[config.mk]
export PLATFORM = ihp-sg13g2
export DESIGN_NAME = mem_port_arbiter
export DESIGN_NICKNAME = d
export VERILOG_FILES = /design/src/rtl/mem_port_arbiter.sv
export SDC_FILE = /design/constraint.sdc
export NUM_CORES = 1
export LEC_CHECK = 0
export ABC_CLOCK_PERIOD_IN_PS = 1400
export BUFFER_PORTS_ARGS = -buffer_cell sg13g2_buf_4
export CAP_MARGIN = 10
export CELL_PAD_IN_SITES_DETAIL_PLACEMENT = 0
export CELL_PAD_IN_SITES_GLOBAL_PLACEMENT = 1
export CORE_UTILIZATION = 41
export CTS_CLUSTER_DIAMETER = 30
export DETAILED_ROUTE_END_ITERATION = 12
export PLACE_DENSITY_LB_ADDON = 0.12
export SLEW_MARGIN = 25
export SYNTH_ARGS = -nofsm -noshare
export SYNTH_HDL_FRONTEND = slang
export SYNTH_SLANG_ARGS = --single-unit
[constraint.sdc]
create_clock -name CLK -period 1.4 [get_ports CLK]
set_input_delay 0 -clock CLK [delete_from_list [all_inputs] [get_ports CLK]]
set_output_delay 0 -clock CLK [all_outputs]
set_load 0.05 [all_outputs]
[src/rtl/mem_port_arbiter.sv]
`default_nettype none
// ============================================================================
// Module      : mem_port_arbiter
// Description : Two-requester round-robin arbiter and sequencer for a
//               single-port, byte-addressed data RAM.
//               Requester 0 is the CPU (cpu_mfa / cpu_mfc four-phase handshake).
//               Requester 1 is the loader/debug port (ld_req / ld_ack).
//               The winner's command is latched at grant and driven to the RAM
//               for WAIT_STATES+1 cycles. Read data is zero-extended and
//               returned, followed by a registered completion handshake.
//               Misaligned or reserved accesses bypass the RAM and complete
//               with err=1 and zero read data.
// Ports       : CLK, Reset (async, active-low)
//               cpu_*  : CPU request / command / read data / mfc
//               ld_*   : loader request / command / read data / ack
//               ram_*  : RAM enable (active-low), command, write / read data
//               err    : error flag for the current completion
//               gnt    : one-hot grant {ld, cpu}, 00 when idle
// Revision    : 1.0 - initial release
// ============================================================================
module mem_port_arbiter #(
    parameter int ADDR_W      = 8,
    parameter int WAIT_STATES = 1
) (
    input  logic              CLK,
    input  logic              Reset,
    // CPU requester
    input  logic              cpu_mfa,
    input  logic              cpu_rw,
    input  logic [1:0]        cpu_type,
    input  logic [ADDR_W-1:0] cpu_addr,
    input  logic [31:0]       cpu_wdata,
    output logic [31:0]       cpu_rdata,
    output logic              cpu_mfc,
    // Loader requester
    input  logic              ld_req,
    input  logic              ld_rw,
    input  logic [1:0]        ld_type,
    input  logic [ADDR_W-1:0] ld_addr,
    input  logic [31:0]       ld_wdata,
    output logic [31:0]       ld_rdata,
    output logic              ld_ack,
    // RAM side
    output logic              ram_en_n,
    output logic              ram_rw,
    output logic [1:0]        ram_type,
    output logic [ADDR_W-1:0] ram_addr,
    output logic [31:0]       ram_wdata,
    input  logic [31:0]       ram_rdata,
    // Status
    output logic              err,
    output logic [1:0]        gnt
);

    localparam int              CNT_W      = (WAIT_STATES > 0) ? $clog2(WAIT_STATES + 1) : 1;
    localparam logic [CNT_W-1:0] C_LAST_CNT = CNT_W'(WAIT_STATES);
    localparam logic [1:0]      C_T_BYTE   = 2'b00;
    localparam logic [1:0]      C_T_HALF   = 2'b01;
    localparam logic [1:0]      C_T_WORD   = 2'b10;

    typedef enum logic [1:0] {
        S_IDLE   = 2'd0,
        S_ACCESS = 2'd1,
        S_DONE   = 2'd2
    } state_t;

    state_t             r_state;
    logic               r_last_ld;   // 1: loader was granted most recently
    logic               r_err_pend;  // error grant waiting to raise its completion
    logic [CNT_W-1:0]   r_count;

    logic               w_any_req;
    logic               w_pick_ld;
    logic               w_sel_rw;
    logic [1:0]         w_sel_type;
    logic [ADDR_W-1:0]  w_sel_addr;
    logic [31:0]        w_sel_wdata;
    logic               w_sel_bad;
    logic               w_granted_req;
    logic [31:0]        w_rd_ext;

    always_comb begin
        w_any_req   = cpu_mfa | ld_req;
        // Loader wins when it is alone, or on a tie when the CPU went last.
        w_pick_ld   = ld_req & (~cpu_mfa | ~r_last_ld);
        w_sel_rw    = w_pick_ld ? ld_rw    : cpu_rw;
        w_sel_type  = w_pick_ld ? ld_type  : cpu_type;
        w_sel_addr  = w_pick_ld ? ld_addr  : cpu_addr;
        w_sel_wdata = w_pick_ld ? ld_wdata : cpu_wdata;

        case (w_sel_type)
            C_T_BYTE: w_sel_bad = 1'b0;
            C_T_HALF: w_sel_bad = w_sel_addr[0];
            C_T_WORD: w_sel_bad = |w_sel_addr[1:0];
            default:  w_sel_bad = 1'b1;
        endcase

        w_granted_req = gnt[1] ? ld_req : cpu_mfa;

        // RAM returns right-justified data; only the accessed bytes are kept.
        case (ram_type)
            C_T_BYTE: w_rd_ext = {24'd0, ram_rdata[7:0]};
            C_T_HALF: w_rd_ext = {16'd0, ram_rdata[15:0]};
            default:  w_rd_ext = ram_rdata;
        endcase
    end

    always_ff @(posedge CLK or negedge Reset) begin
        if (!Reset) begin
            r_state    <= S_IDLE;
            r_last_ld  <= 1'b1;
            r_err_pend <= 1'b0;
            r_count    <= '0;
            cpu_rdata  <= '0;
            cpu_mfc    <= 1'b0;
            ld_rdata   <= '0;
            ld_ack     <= 1'b0;
            ram_en_n   <= 1'b1;
            ram_rw     <= 1'b0;
            ram_type   <= 2'b00;
            ram_addr   <= '0;
            ram_wdata  <= '0;
            err        <= 1'b0;
            gnt        <= 2'b00;
        end else begin
            case (r_state)
                S_IDLE: begin
                    if (w_any_req) begin
                        gnt       <= w_pick_ld ? 2'b10 : 2'b01;
                        r_last_ld <= w_pick_ld;
                        r_count   <= '0;
                        if (w_sel_bad) begin
                            // RAM command registers keep their previous values.
                            r_err_pend <= 1'b1;
                            r_state    <= S_DONE;
                        end else begin
                            ram_rw    <= w_sel_rw;
                            ram_type  <= w_sel_type;
                            ram_addr  <= w_sel_addr;
                            ram_wdata <= w_sel_wdata;
                            ram_en_n  <= 1'b0;
                            r_state   <= S_ACCESS;
                        end
                    end
                end

                S_ACCESS: begin
                    if (r_count == C_LAST_CNT) begin
                        ram_en_n <= 1'b1;
                        r_state  <= S_DONE;
                        if (gnt[1]) begin
                            ld_ack <= 1'b1;
                            if (!ram_rw) ld_rdata <= w_rd_ext;
                        end else begin
                            cpu_mfc <= 1'b1;
                            if (!ram_rw) cpu_rdata <= w_rd_ext;
                        end
                    end else begin
                        r_count <= r_count + 1'b1;
                    end
                end

                S_DONE: begin
                    if (r_err_pend) begin
                        // Error completion is raised one edge after the grant.
                        r_err_pend <= 1'b0;
                        err        <= 1'b1;
                        if (gnt[1]) begin
                            ld_ack   <= 1'b1;
                            ld_rdata <= '0;
                        end else begin
                            cpu_mfc   <= 1'b1;
                            cpu_rdata <= '0;
                        end
                    end else if (!w_granted_req) begin
                        cpu_mfc <= 1'b0;
                        ld_ack  <= 1'b0;
                        err     <= 1'b0;
                        gnt     <= 2'b00;
                        r_state <= S_IDLE;
                    end
                end

                default: begin
                    r_state  <= S_IDLE;
                    ram_en_n <= 1'b1;
                    gnt      <= 2'b00;
                end
            endcase
        end
    end

endmodule
`default_nettype wire

Yosys cells after proc, flatten, opt, wreduce, memory -nomap -nowiden
Cells that the tools add are included.
- register bits after elaboration: 118
- input port bits: 122
- reduce and logical (&&, ||, !) cells: 18
- bitwise gates (word level): 8
- equality and inequality tests: 19
- muxes and demuxes: 47
- add/subtract/negate cells: 1
- operators with widths (operator ; number):
    $mux W32 ; 10
    $pmux W32 S2 ; 3
    $ne A2 B2 Y1 const B ; 13
    $mux W1 ; 17
    $mux W2 ; 8
    $pmux W2 S3 ; 2
    $reduce_and A4 Y1 ; 3
    $reduce_and A6 Y1 ; 2
    $reduce_and A3 Y1 ; 3
    $mux W8 ; 1
    $pmux W1 S2 ; 4
    $eq A2 B1 Y1 const B ; 3
    $logic_not A2 Y1 ; 3
    $pmux W1 S3 ; 2
    $reduce_and A2 Y1 ; 3
    $reduce_bool A2 Y1 ; 3
    $not A1 Y1 ; 5
    $eq A2 B2 Y1 const B ; 2
    $ne A3 B3 Y1 const B ; 1
    $or A1 B1 Y1 ; 2
    $reduce_or A2 Y1 ; 1
    $add A1 B1 Y1 const B ; 1
    $and A1 B1 Y1 ; 1

Longest topological paths before layout
Gate-level depths: netlist of run 1.
- word-level depth: 9
- mapped depth: 7
- mapped depth without buffers: 4

Worst setup path after synthesis of run 1
OpenSTA, ideal clock, no wires.
- kind: register to register
- from: register ram_rw
- to: register ld_rdata[10]
- arrival time: 0.949 ns
- stages on the path, launching flop included: 7
- path slack: 0.328 ns
- cells stage by stage: dfrbpq_1 > nor2b_1 > a22oi_1 > nand2b_1 > buf_4 > buf_8 > mux2_1
- word-level cells in the longest chain between the ends: 2
- RTL lines (element ; RTL line ; source):
    start: declaration ; 45 ; output logic ram_rw,
    start signal: assignment ; 137 ; ram_rw <= w_sel_rw;
    $ne A2 B2 Y1 (no source line) ; n/a ;
    $reduce_and A6 Y1 (no source line) ; n/a ;
    end signal: assignment ; 153 ; if (!ram_rw) ld_rdata <= w_rd_ext;
    end: declaration ; 41 ; output logic [31:0] ld_rdata,
Every way passes these cells.
A chain may end at the register's enable or synchronous reset.

Worst setup path in the final report of run 1
- from: register r_state[0]
- to: register ram_wdata[11]
- word-level cells in the longest chain between the ends: 2
- RTL lines (element ; RTL line ; source):
    start: declaration ; 67 ; state_t r_state;
    start signal: assignment ; 110 ; r_state <= S_IDLE;
    start signal: assignment ; 135 ; r_state <= S_DONE;
    start signal: assignment ; 142 ; r_state <= S_ACCESS;
    $logic_not A2 Y1 ; 126 ; case (r_state)
    $reduce_and A3 Y1 (no source line) ; n/a ;
    end signal: assignment ; 140 ; ram_wdata <= w_sel_wdata;
    end: declaration ; 48 ; output logic [31:0] ram_wdata,
Every way passes these cells.

==> flow_metrics.env, run 1 <==
export IMPL_synth_cell_types=28
export IMPL_failed_checks="fanout limit"
export IMPL_crit_path_start_kind="flop"
export IMPL_cts_sinks=118
export IMPL_multiInputGateArea_um2=3570
export IMPL_pwr_share_clk_pct=24.5
export IMPL_setup_violations=0
export IMPL_dpl_cell_count=649
export IMPL_dp_slack_ns=0.0664
export IMPL_grt_overflow=0
export IMPL_worstPathCellList="nor2_2 > nand2b_1 > nor3_2 > buf_2 > buf_2 > mux2_1"
export IMPL_gp_congestion=0.589
export IMPL_grt_usage_pct=9.21
export IMPL_dieWidth_um=190
export IMPL_num_antenna_cells=0
export IMPL_grt_pass1_wl_um=37300
export IMPL_grt_max_degree=17
export IMPL_crit_required_ns=1.64
export IMPL_post_route_util_pct=72.2
export IMPL_relSlewSlack_pct=83.2
export IMPL_synth_ff_type="dfrbpq_1"
export IMPL_ant_nets=0
export IMPL_path_common_cell="buf_2"
export IMPL_synth_nets=506
export IMPL_ir_drop_mv=8.49
export IMPL_clk_pin_slew_ns=0.02
export IMPL_tightest_slew_ns=0.421
export IMPL_synth_warnings=1
export IMPL_crit_path_end_kind="flop"
export IMPL_synth_area_leaders="dfrbpq_1 (59%), mux2_1 (27%), and2_1 (3.0%)"
export IMPL_syn_area_um2=9880
export IMPL_dieHeight_um=190
export IMPL_switching_power_w=0.00579
export IMPL_period_share_pct=92.5
export IMPL_top_usage_layer="Metal2"
export IMPL_antenna_found_initial=0
export IMPL_clockBufferDepth=3
export IMPL_fanout_violations=1
export IMPL_power_share_sequential_pct=38.3
export IMPL_p_sw_share_pct=30.2
export IMPL_first_iter_violations=191
export IMPL_fin_skew_ns=0.00570
export IMPL_use_metal4_pct=0.172
export IMPL_taps=0
export IMPL_h_tree_depth=5
export IMPL_final_net_count=944
export IMPL_ys_seq_area_share_pct=58.5
export IMPL_yosys_area_top_type="dfrbpq_1"
export IMPL_fp_coreArea_um2=23400
export IMPL_hold_viol_final=0
export IMPL_io_buffer_count=234
export IMPL_via_per_inst=5.25
export IMPL_routedWlPerCell_um=29.9
export IMPL_cts_tree="built"
export IMPL_hpwl_um=18300
export IMPL_final_layout_size_suffix_gt1_share_pct=38.6
export IMPL_final_setup_tns_ns=0
export IMPL_drcViolationCount=0
export IMPL_finalNonFillerCells=830
export IMPL_areaGrowthSynthToFinish_pct=70.7
export IMPL_syn_inst=384
export IMPL_internal_power_w=0.0134
export IMPL_max_freq_mhz=772
export IMPL_outcome="finished, violations left"
export IMPL_slew_violations=0
export IMPL_p_per_area_nw_per_um2=1140
export IMPL_p_comb_share_pct=37.1
export IMPL_nFillCells=892
export IMPL_die_area_um2=36200
export IMPL_p_leak_nw=624
export IMPL_drtPass1Iterations=4
export IMPL_cp_slowest_cell="dfrbpq_1"
export IMPL_num_vias=4358
export IMPL_arrival_ns=1.54
export IMPL_ios=235
export IMPL_layout_setup_ws_ns=0.105
export IMPL_first_global_vias=4963
export IMPL_critPathKind="flop to flop"
export IMPL_seqCellArea_um2=5780
export IMPL_cts_root_buf="buf_8"
export IMPL_p_total_w=0.0192
export IMPL_cp_max_fo=8
export IMPL_metal3_usage_pct=14.4
export IMPL_synth_seq_cells=118
export IMPL_avgSynthCellArea_um2=25.7
export IMPL_numCtsBuffers=49
export IMPL_maxCapViolCount=0
export IMPL_fin_crit_ns=1.30
export IMPL_slowest_delay_ns=0.23
export IMPL_grtUsagemetal2_pct=23.2
export IMPL_synth_top_area_share_pct=58.5
export IMPL_hold_path_class="primary input to asynchronous set/reset pin"
export IMPL_clock_latency_ns=0.37
export IMPL_initial_utilization_pct=42.3
export IMPL_rows=40
export IMPL_totalWireLength_um=24900
export IMPL_rsz0062_at_grt="false"
==> flip-flops by register name (all words and copies together), names as in the netlist, 2 cells and up <==
| register | count |
|---|---|
| r_state | 2 |
| gnt | 2 |
| ram_type | 2 |
| ld_rdata | 32 |
| cpu_rdata | 32 |
| ram_wdata | 32 |
| ram_addr | 8 |
==> cell type report <==
class	instances	share of cell area, %
Multi-Input combinational cell	236	21.2
Inverter	7	0.226
Clock inverter	10	0.323
Timing Repair Buffer	410	35.1
Clock buffer	49	8.92
Sequential cell	118	34.3
==> repair_timing <==
action | 4_1_cts | 5_1_grt
endpoints found under the hold margin | 121 | 0
setup buffers | 0 | 0
endpoints found under the setup margin | 0 | 37
hold buffers | 122 | 0
resized for setup | 0 | 4
==> cell families after synthesis <==
family                 count (synthesis)  synth area share [%]
buffers and inverters                 30                  5.34
flip-flops                           118                  58.5
multiplexers                         152                  28.0
AO/OA/AOI/OAI                         20                  2.06
AND/OR/NAND/NOR                       64                  6.08
==> power by group through the flow <==
stage | clock, W | combinational [W] | sequential (W)
after floorplan | 0 | 0.00232 | 0.00950
after detailed placement | 0 | 0.00691 | 0.00739
after CTS | 0.00475 | 0.00717 | 0.00736
after global placement | 0 | 0.00688 | 0.00736
after global routing | 0.00494 | 0.00749 | 0.00748
final | 0.00471 | 0.00712 | 0.00734
==> worst max-delay path, delay by kind of cell, from the launching register on <==
family                 cells  cell delay [ns]
multiplexers               1             0.19
AND/OR/NAND/NOR            3             0.45
flip-flops                 1             0.23
buffers and inverters      2             0.32
==> cells in the mapped netlist, types with 5 or more instances <==
cell type,n
inv_1,7
a21oi_1,5
nand2b_1,5
and2_1,33
nor2b_1,5
buf_8,8
buf_2,6
nor2_1,6
o21ai_1,8
dfrbpq_1,118
mux2_1,147
mux2_2,5
==> stage by stage <==
step,cell area [um2],hold WS (ns)
2_1_floorplan,9880,0.0970
3_3_place_gp,13300,0.206
3_5_place_dp,13300,0.207
4_1_cts,16900,0.205
5_1_grt,16900,0.203
6_report,16900,0.221
==> worst paths after layout <==
path / depth (start not counted) / slack (ns) / to / startpoint
worst min-delay path: 2 / 0.22 / ram_wdata[17]$_DFFE_PN0P_ / Reset
min in group CLK: 4 / 0.24 / gnt[1]$_DFFE_PN0P_ / ld_req
worst max register to register: 6 / 0.10 / ram_wdata[11]$_DFFE_PN0P_ / r_state[0]$_DFFE_PN0P_
worst min register to register: 2 / 0.28 / cpu_mfc$_DFFE_PN0P_ / cpu_mfc$_DFFE_PN0P_
max in group asynchronous: 4 / 0.68 / ld_rdata[26]$_DFFE_PN0P_ / Reset
worst max-delay path: 6 / 0.10 / ram_wdata[11]$_DFFE_PN0P_ / r_state[0]$_DFFE_PN0P_
==> cells in the final DEF (no fill, tap or decap), types with 5 or more instances in the layout <==
cell / instances
inv_1: 17
nand2b_1: 5
buf_2: 15
a21oi_1: 5
nor2_1: 6
buf_8: 37
dlygate4sd3_1: 122
mux2_2: 5
and2_1: 33
buf_1: 29
buf_4: 240
nor2b_1: 5
mux2_1: 147
dfrbpq_1: 118
o21ai_1: 8
buf_16: 16
==> metal layers <==
layer	vias to the layer above	wire [um]
Metal4	2	306
Metal5	-	10
Metal2	1971	13600
Metal1	2338	-
Metal3	47	10900
Note: power is estimated with default switching activity, not from simulation.
==> run 2, diff against run 1 <==
SETUP_SLACK_MARGIN = 0.3   (was unset)
==> run 2 against run 1 <==
  * The flow still finishes with violations (fanout limit)
  * Flip-flop and latch count stayed put
  * Clock power is essentially flat
  * Global-route usage rose by 0.15 points
  * Worst hold slack worse by 0.085 ns
  * Power rose by 3.3%
  * Count of clock-buffer cells in the layout did not move
  * Maximum frequency grew 15%
  * Clock skew fell by 0.0014 ns
  * Highest routed layer is now Metal4
==> flow_metrics.env, run 2 (synthesis results as in run 1) <==
export IMPL_outcome="finished, violations left"
export IMPL_failed_checks="fanout limit"
export IMPL_crit_path_end_kind="flop"
export IMPL_placed_cell_area_um2=13300
export IMPL_clock_latency_ns=0.36
export IMPL_die_area_um2=36200
export IMPL_multiInputGateArea_um2=3590
export IMPL_slowest_delay_ns=0.18
export IMPL_fin_crit_ns=1.13
export IMPL_cts_root_buf="buf_8"
export IMPL_clk_pin_slew_ns=0.02
export IMPL_grt_pass1_wl_um=37900
export IMPL_numCtsBuffers=49
export IMPL_crit_start="r_last_ld$_DFFE_PN1P_"
export IMPL_reg_largest_list="cpu_rdata x32, ld_rdata x32, ram_wdata x32"
export IMPL_final_net_count=972
export IMPL_nFillCells=838
export IMPL_seqCellArea_um2=5790
export IMPL_cp_slowest_cell="dfrbpq_2"
export IMPL_arrival_ns=1.37
export IMPL_routedWlPerCell_um=29.9
export IMPL_cp_max_fo=7
export IMPL_period_share_pct=80.4
export IMPL_max_freq_mhz=888
export IMPL_fp_coreArea_um2=23400
export IMPL_maxCapViolCount=0
export IMPL_antenna_found_initial=0
export IMPL_crit_required_ns=1.64
export IMPL_h_tree_depth=5
export IMPL_crit_family="simple AND/OR/NAND/NOR gates"
export IMPL_ant_nets=0
export IMPL_slew_violations=0
export IMPL_worstPathCellList="nand2b_2 > and4_2 > nor3_2 > buf_8 > buf_16 > mux2_2"
export IMPL_via_per_inst=5.30
export IMPL_dpl_cell_count=649
export IMPL_hold_path_class="primary input to flop"
export IMPL_grt_usage_pct=9.36
export IMPL_first_iter_violations=230
export IMPL_r2r_start="r_last_ld$_DFFE_PN1P_"
export IMPL_dieWidth_um=190
export IMPL_gp_congestion=0.589
export IMPL_setup_violations=0
export IMPL_critPathKind="flop to flop"
export IMPL_initial_utilization_pct=42.3
export IMPL_grt_overflow=0
export IMPL_num_antenna_cells=0
export IMPL_clockBufferDepth=3
export IMPL_drcViolationCount=0
export IMPL_final_cell_mix="buf_4 (237), mux2_1 (147), dlygate4sd3_1 (124)"
export IMPL_final_common_cell="buf_4"
export IMPL_final_setup_tns_ns=0
export IMPL_hpwl_um=18300
export IMPL_p_leak_nw=598
export IMPL_rows=40
export IMPL_ios=235
export IMPL_finalNonFillerCells=858
export IMPL_hold_viol_final=0
export IMPL_io_buffer_count=234
export IMPL_cts_sinks=118
export IMPL_areaGrowthSynthToFinish_pct=78.5
export IMPL_grt_max_degree=17
export IMPL_drtPass1Iterations=4
export IMPL_final_layout_size_suffix_gt1_share_pct=39.9
export IMPL_fin_area_um2=17600
export IMPL_dieHeight_um=190
export IMPL_crit_path_start_kind="flop"
export IMPL_critPathBufInv=2
export IMPL_taps=0
export IMPL_totalWireLength_um=25600
export IMPL_hp_start="cpu_mfa"
export IMPL_p_per_area_nw_per_um2=1120
export IMPL_tightest_slew_ns=0.244
export IMPL_rsz0062_at_grt="true"
export IMPL_ir_drop_mv=8.39
export IMPL_fanout_violations=1
export IMPL_num_vias=4551
export IMPL_fin_skew_ns=0.00427
export IMPL_relSlewSlack_pct=90.3
export IMPL_first_global_vias=5038
export IMPL_cts_tree="built"
==> run 2: cell count changes in the layout (fill, tap and decap cells not counted), sizes merged <==
cell / before / now
buf: 337 / 363
dlygate4sd3: 122 / 124
==> run 2: through the flow <==
stage	total power (W)	setup WS, ns	utilization [%]	hold WS, ns
3_5_place_dp	0.0143	0.0664	56.9	0.207
6_report	0.0198	0.274	75.5	0.135
3_3_place_gp	0.0142	0.130	56.9	0.206
5_1_grt	0.0205	0.219	75.5	0.161
4_1_cts	0.0196	0.284	73.8	0.107
2_1_floorplan	0.0118	0.328	-	0.0970
==> run 2: timing repair <==
action,4_1_cts,5_1_grt
gates resized for setup,35,29
setup buffers,15,11
endpoints found under the hold margin,119,0
pin swaps,6,4
endpoints found under the setup margin,107,108
hold buffers,124,0
==> run 2: area by class of cell <==
type,count,share of cell area [%]
repair buffers,438,37.8
multi-input cells,236,20.4
flip-flops and latches,118,32.8
clock buffers,49,8.53
inverters,7,0.216
clock inverters,10,0.309
==> run 2: path summary, 6_finish.rpt <==
check | endpoint | slack [ns] | cells after the start
worst max register to register | ram_wdata[14]$_DFFE_PN0P_ | 0.27 | 6
worst min register to register | cpu_mfc$_DFFE_PN0P_ | 0.28 | 2
max in group asynchronous | ld_rdata[26]$_DFFE_PN0P_ | 0.68 | 4
worst max-delay path | ram_wdata[14]$_DFFE_PN0P_ | 0.27 | 6
worst min-delay path | r_err_pend$_DFFE_PN0P_ | 0.14 | 6
min in group asynchronous | ram_wdata[17]$_DFFE_PN0P_ | 0.22 | 2
==> run 2: where the power goes <==
part | total (W) | switching [W] | internal [W]
Clock | 0.00471 | 0.00131 | 0.00340
Sequential | 0.00737 | 0.000638 | 0.00673
Combinational | 0.00772 | 0.00400 | 0.00372
==> run 2: layer usage <==
| metal | vias to the layer above | global-route usage, % | routed length, um |
|---|---|---|---|
| Metal1 | 2403 | - | - |
| Metal2 | 2092 | 23.8 | 14100 |
| Metal3 | 56 | 14.5 | 11200 |
| Metal4 | 0 | 0.172 | 386 |
| Metal5 | - | 0 | 0 |
==> run 2: worst reg2reg max path, delay by kind of cell, from the launching register on <==
family	cells	stage delay, ns
mux	1	0.17
buf+inv	2	0.23
simple gates	3	0.43
flops	1	0.18
==> run 3, diff against run 2 <==
ABC_AREA = 1   (was unset)
ABC_CLOCK_PERIOD_IN_PS = 1100   (was 1400)
CORE_UTILIZATION = 39   (was 41)
clock period = 1.1 ns   (was 1.4 ns; I/O delays follow)
==> run 3 against run 2 <==
  * The run ends with hold timing, fanout limit, setup timing unresolved
  * First-iteration DRC count down 12%
  * Combinational power rose by 23%
  * Clock power up 29%
  * Die area is 6.1% higher
  * Synthesized area is 2.2% higher
  * Wire length grew 11%
  * Critical endpoint is now r_last_ld$_DFFE_PN1P_
  * Clock skew up 0.0048 ns
  * Sequential power up 22%
==> flow_metrics.env, run 3 <==
export IMPL_via_per_inst=5.14
export IMPL_slew_violations=0
export IMPL_failed_checks="hold timing, fanout limit, setup timing"
export IMPL_dieWidth_um=196
export IMPL_areaGrowthSynthToFinish_pct=88.2
export IMPL_fp_coreArea_um2=25500
export IMPL_ant_nets=0
export IMPL_slowest_delay_ns=0.18
export IMPL_first_global_vias=6011
export IMPL_initial_utilization_pct=39.7
export IMPL_num_vias=5422
export IMPL_reg2reg_to="r_last_ld$_DFFE_PN1P_"
export IMPL_syn_inst=531
export IMPL_synth_ff_type="dfrbpq_1"
export IMPL_io_buffer_count=234
export IMPL_crit_path_start_kind="flop"
export IMPL_final_net_count=1168
export IMPL_arrival_ns=1.53
export IMPL_final_common_cell="buf_4"
export IMPL_syn_area_um2=10100
export IMPL_crit_path_end_kind="flop"
export IMPL_maxCapViolCount=0
export IMPL_h_tree_depth=5
export IMPL_totalWireLength_um=28400
export IMPL_grt_usage_pct=9.74
export IMPL_rsz0062_at_grt="true"
export IMPL_wl_metal4_um=481
export IMPL_hold_viol_final=1
export IMPL_cp_max_fo=3
export IMPL_taps=0
export IMPL_nFillCells=1006
export IMPL_ys_seq_area_share_pct=57.3
export IMPL_dieHeight_um=196
export IMPL_synth_top_area_share_pct=57.3
export IMPL_wl_metal2_um=16200
export IMPL_critPathBufInv=12
export IMPL_fin_hold_ws_ns=-0.0276
export IMPL_reg2reg_slack_ns=-0.21
export IMPL_final_cell_mix="buf_4 (236), dfrbpq_1 (115), dlygate4sd3_1 (112)"
export IMPL_finalNonFillerCells=1055
export IMPL_cts_tree="built"
export IMPL_synth_common_cells="dfrbpq_1 (118), nand2_1 (95), mux2_1 (87), nand3_1 (66), inv_1 (39)"
export IMPL_grt_max_degree=17
export IMPL_final_layout_size_suffix_gt1_share_pct=42.7
export IMPL_min_to="r_count$_DFFE_PN0P_"
export IMPL_worstHoldPathCells=4
export IMPL_period_share_pct=119
export IMPL_hold_path_class="primary input to flop"
export IMPL_synth_area_leaders="dfrbpq_1 (57%), mux2_1 (16%), nand2_1 (6.8%)"
export IMPL_synth_seq_cells=118
export IMPL_numCtsBuffers=49
export IMPL_ir_drop_mv=18.2
export IMPL_clock_latency_ns=0.36
export IMPL_clockBufferDepth=3
export IMPL_drtPass1Iterations=4
export IMPL_critPathKind="flop to flop"
export IMPL_relSlewSlack_pct=90.6
export IMPL_path_common_cell="buf_1"
export IMPL_worstPathCellList="inv_4 > nand2_2 > nand2_2 > buf_1 > buf_1 > buf_1 > buf_2 > buf_2 > buf_1 > buf_1 > buf_1 > buf_1 > buf_1 > buf_2 > nand2_2 > o21ai_1"
export IMPL_p_total_w=0.0246
export IMPL_avgSynthCellArea_um2=19.0
export IMPL_fin_skew_ns=0.00903
export IMPL_grt_overflow=0
export IMPL_post_route_util_pct=74.6
export IMPL_r2r_start="r_last_ld$_DFFE_PN1P_"
export IMPL_crit_required_ns=1.32
export IMPL_hp_start="ld_req"
export IMPL_num_antenna_cells=0
export IMPL_cts_root_buf="buf_8"
export IMPL_synth_nets=653
export IMPL_gp_congestion=0.606
export IMPL_cts_sinks=118
export IMPL_p_leak_nw=647
export IMPL_setup_violations=88
export IMPL_max_freq_mhz=762
export IMPL_die_area_um2=38400
export IMPL_fanout_violations=1
export IMPL_antenna_found_initial=0
export IMPL_rows=42
export IMPL_outcome="finished, violations left"
export IMPL_dpl_cell_count=836
export IMPL_first_iter_violations=202
export IMPL_fin_crit_ns=1.31
export IMPL_reg_largest_list="cpu_rdata x32, ld_rdata x32, ram_wdata x32"
export IMPL_synth_warnings=1
export IMPL_clk_pin_slew_ns=0.03
export IMPL_p_per_area_nw_per_um2=1290
export IMPL_layout_setup_ws_ns=-0.212
export IMPL_grt_pass1_wl_um=43200
export IMPL_yosysMostFrequentCell="dfrbpq_1"
export IMPL_reg2reg_depth=16
export IMPL_hpwl_um=19700
export IMPL_drcViolationCount=0
export IMPL_ios=235
export IMPL_yosys_area_top_type="dfrbpq_1"
export IMPL_metal3_length_um=11700
export IMPL_crit_family="buffers and inverters"
export IMPL_cp_slowest_cell="dfrbpq_2"
export IMPL_tightest_slew_ns=0.236
export IMPL_routedWlPerCell_um=26.9
export IMPL_synth_cell_types=17
-- run 3: report_power, final --
part           switching [W]  internal (W)
logic                0.00511       0.00439
clock network        0.00175       0.00434
registers           0.000774       0.00822
total                0.00763        0.0170
-- run 3: worst reg2reg max path, stage by stage (launching register included) --
cell      delay, ns
dfrbpq_2       0.18
inv_4          0.03
nand2_2        0.06
nand2_2        0.05
buf_1          0.07
buf_1          0.06
buf_1          0.07
buf_2          0.08
buf_2          0.08
buf_1          0.06
buf_1          0.06
buf_1          0.06
buf_1          0.06
buf_1          0.07
buf_2          0.07
nand2_2        0.06
o21ai_1        0.06
-- run 3: logic make-up (layout without fill, tap and decap cells) --
group	after synthesis	in the layout	share of synthesized area, %
AOI/OAI and AO/OA	34	34	3.05
buffers and inverters	74	598	6.07
DFF	118	118	57.3
muxes	87	87	15.6
and+or+nand+nor	218	218	18.0
-- run 3: per-stage QoR --
step	instance area [um2]	TNS (ns)	setup WS, ns	hold slack, ns
after floorplan	10500	-1.41	-0.0392	0.0970
after global placement	14400	-3.93	-0.0881	0.173
after detailed placement	14400	-7.28	-0.152	0.178
after CTS	18700	-4.68	-0.110	-0.0308
after global routing	19000	-15.55	-0.277	0.00961
final	19000	-7.97	-0.212	-0.0276
-- run 3: layer usage --
metal   global-route usage, %  part of all wire, %  vias up
Metal1                      -                    -     2906
Metal5                      0                    0        -
Metal4                  0.220                  1.7        0
Metal2                   25.7                   57     2441
Metal3                   14.4                   41       75
-- run 3: worst max path at each step --
| stage | start | endpoint | cells past startpoint | slack (ns) |
|---|---|---|---|---|
| after detailed placement | r_last_ld$_DFFE_PN1P_ | ram_wdata[15]$_DFFE_PN0P_ | 12 | -0.15 |
| after global placement | r_last_ld$_DFFE_PN1P_ | ram_wdata[5]$_DFFE_PN0P_ | 12 | -0.09 |
| after floorplan | r_last_ld$_DFFE_PN1P_ | ram_type[1]$_DFFE_PN0P_ | 14 | -0.04 |
| final | r_last_ld$_DFFE_PN1P_ | r_last_ld$_DFFE_PN1P_ | 16 | -0.21 |
| after global routing | r_last_ld$_DFFE_PN1P_ | r_last_ld$_DFFE_PN1P_ | 16 | -0.28 |
| after CTS | r_last_ld$_DFFE_PN1P_ | ram_rw$_DFFE_PN0P_ | 12 | -0.11 |
-- run 3: final cells by class --
type | count | area [um2] | share of cell area, %
timing repair buffer | 498 | 7430 | 39.1
sequential | 118 | 5790 | 30.5
multi-input combinational | 339 | 3990 | 21.0
clock buffer | 50 | 1510 | 7.96
inverter | 40 | 230 | 1.21
clock inverter | 10 | 54.4 | 0.287
-- run 3: what timing repair did --
item | in CTS | in global routing
pin swaps | 12 | 17
hold endpoints to repair | 118 | 0
endpoints found under the setup margin | 117 | 117
resized for setup | 58 | 61
hold buffers | 112 | 0
setup buffers | 43 | 4
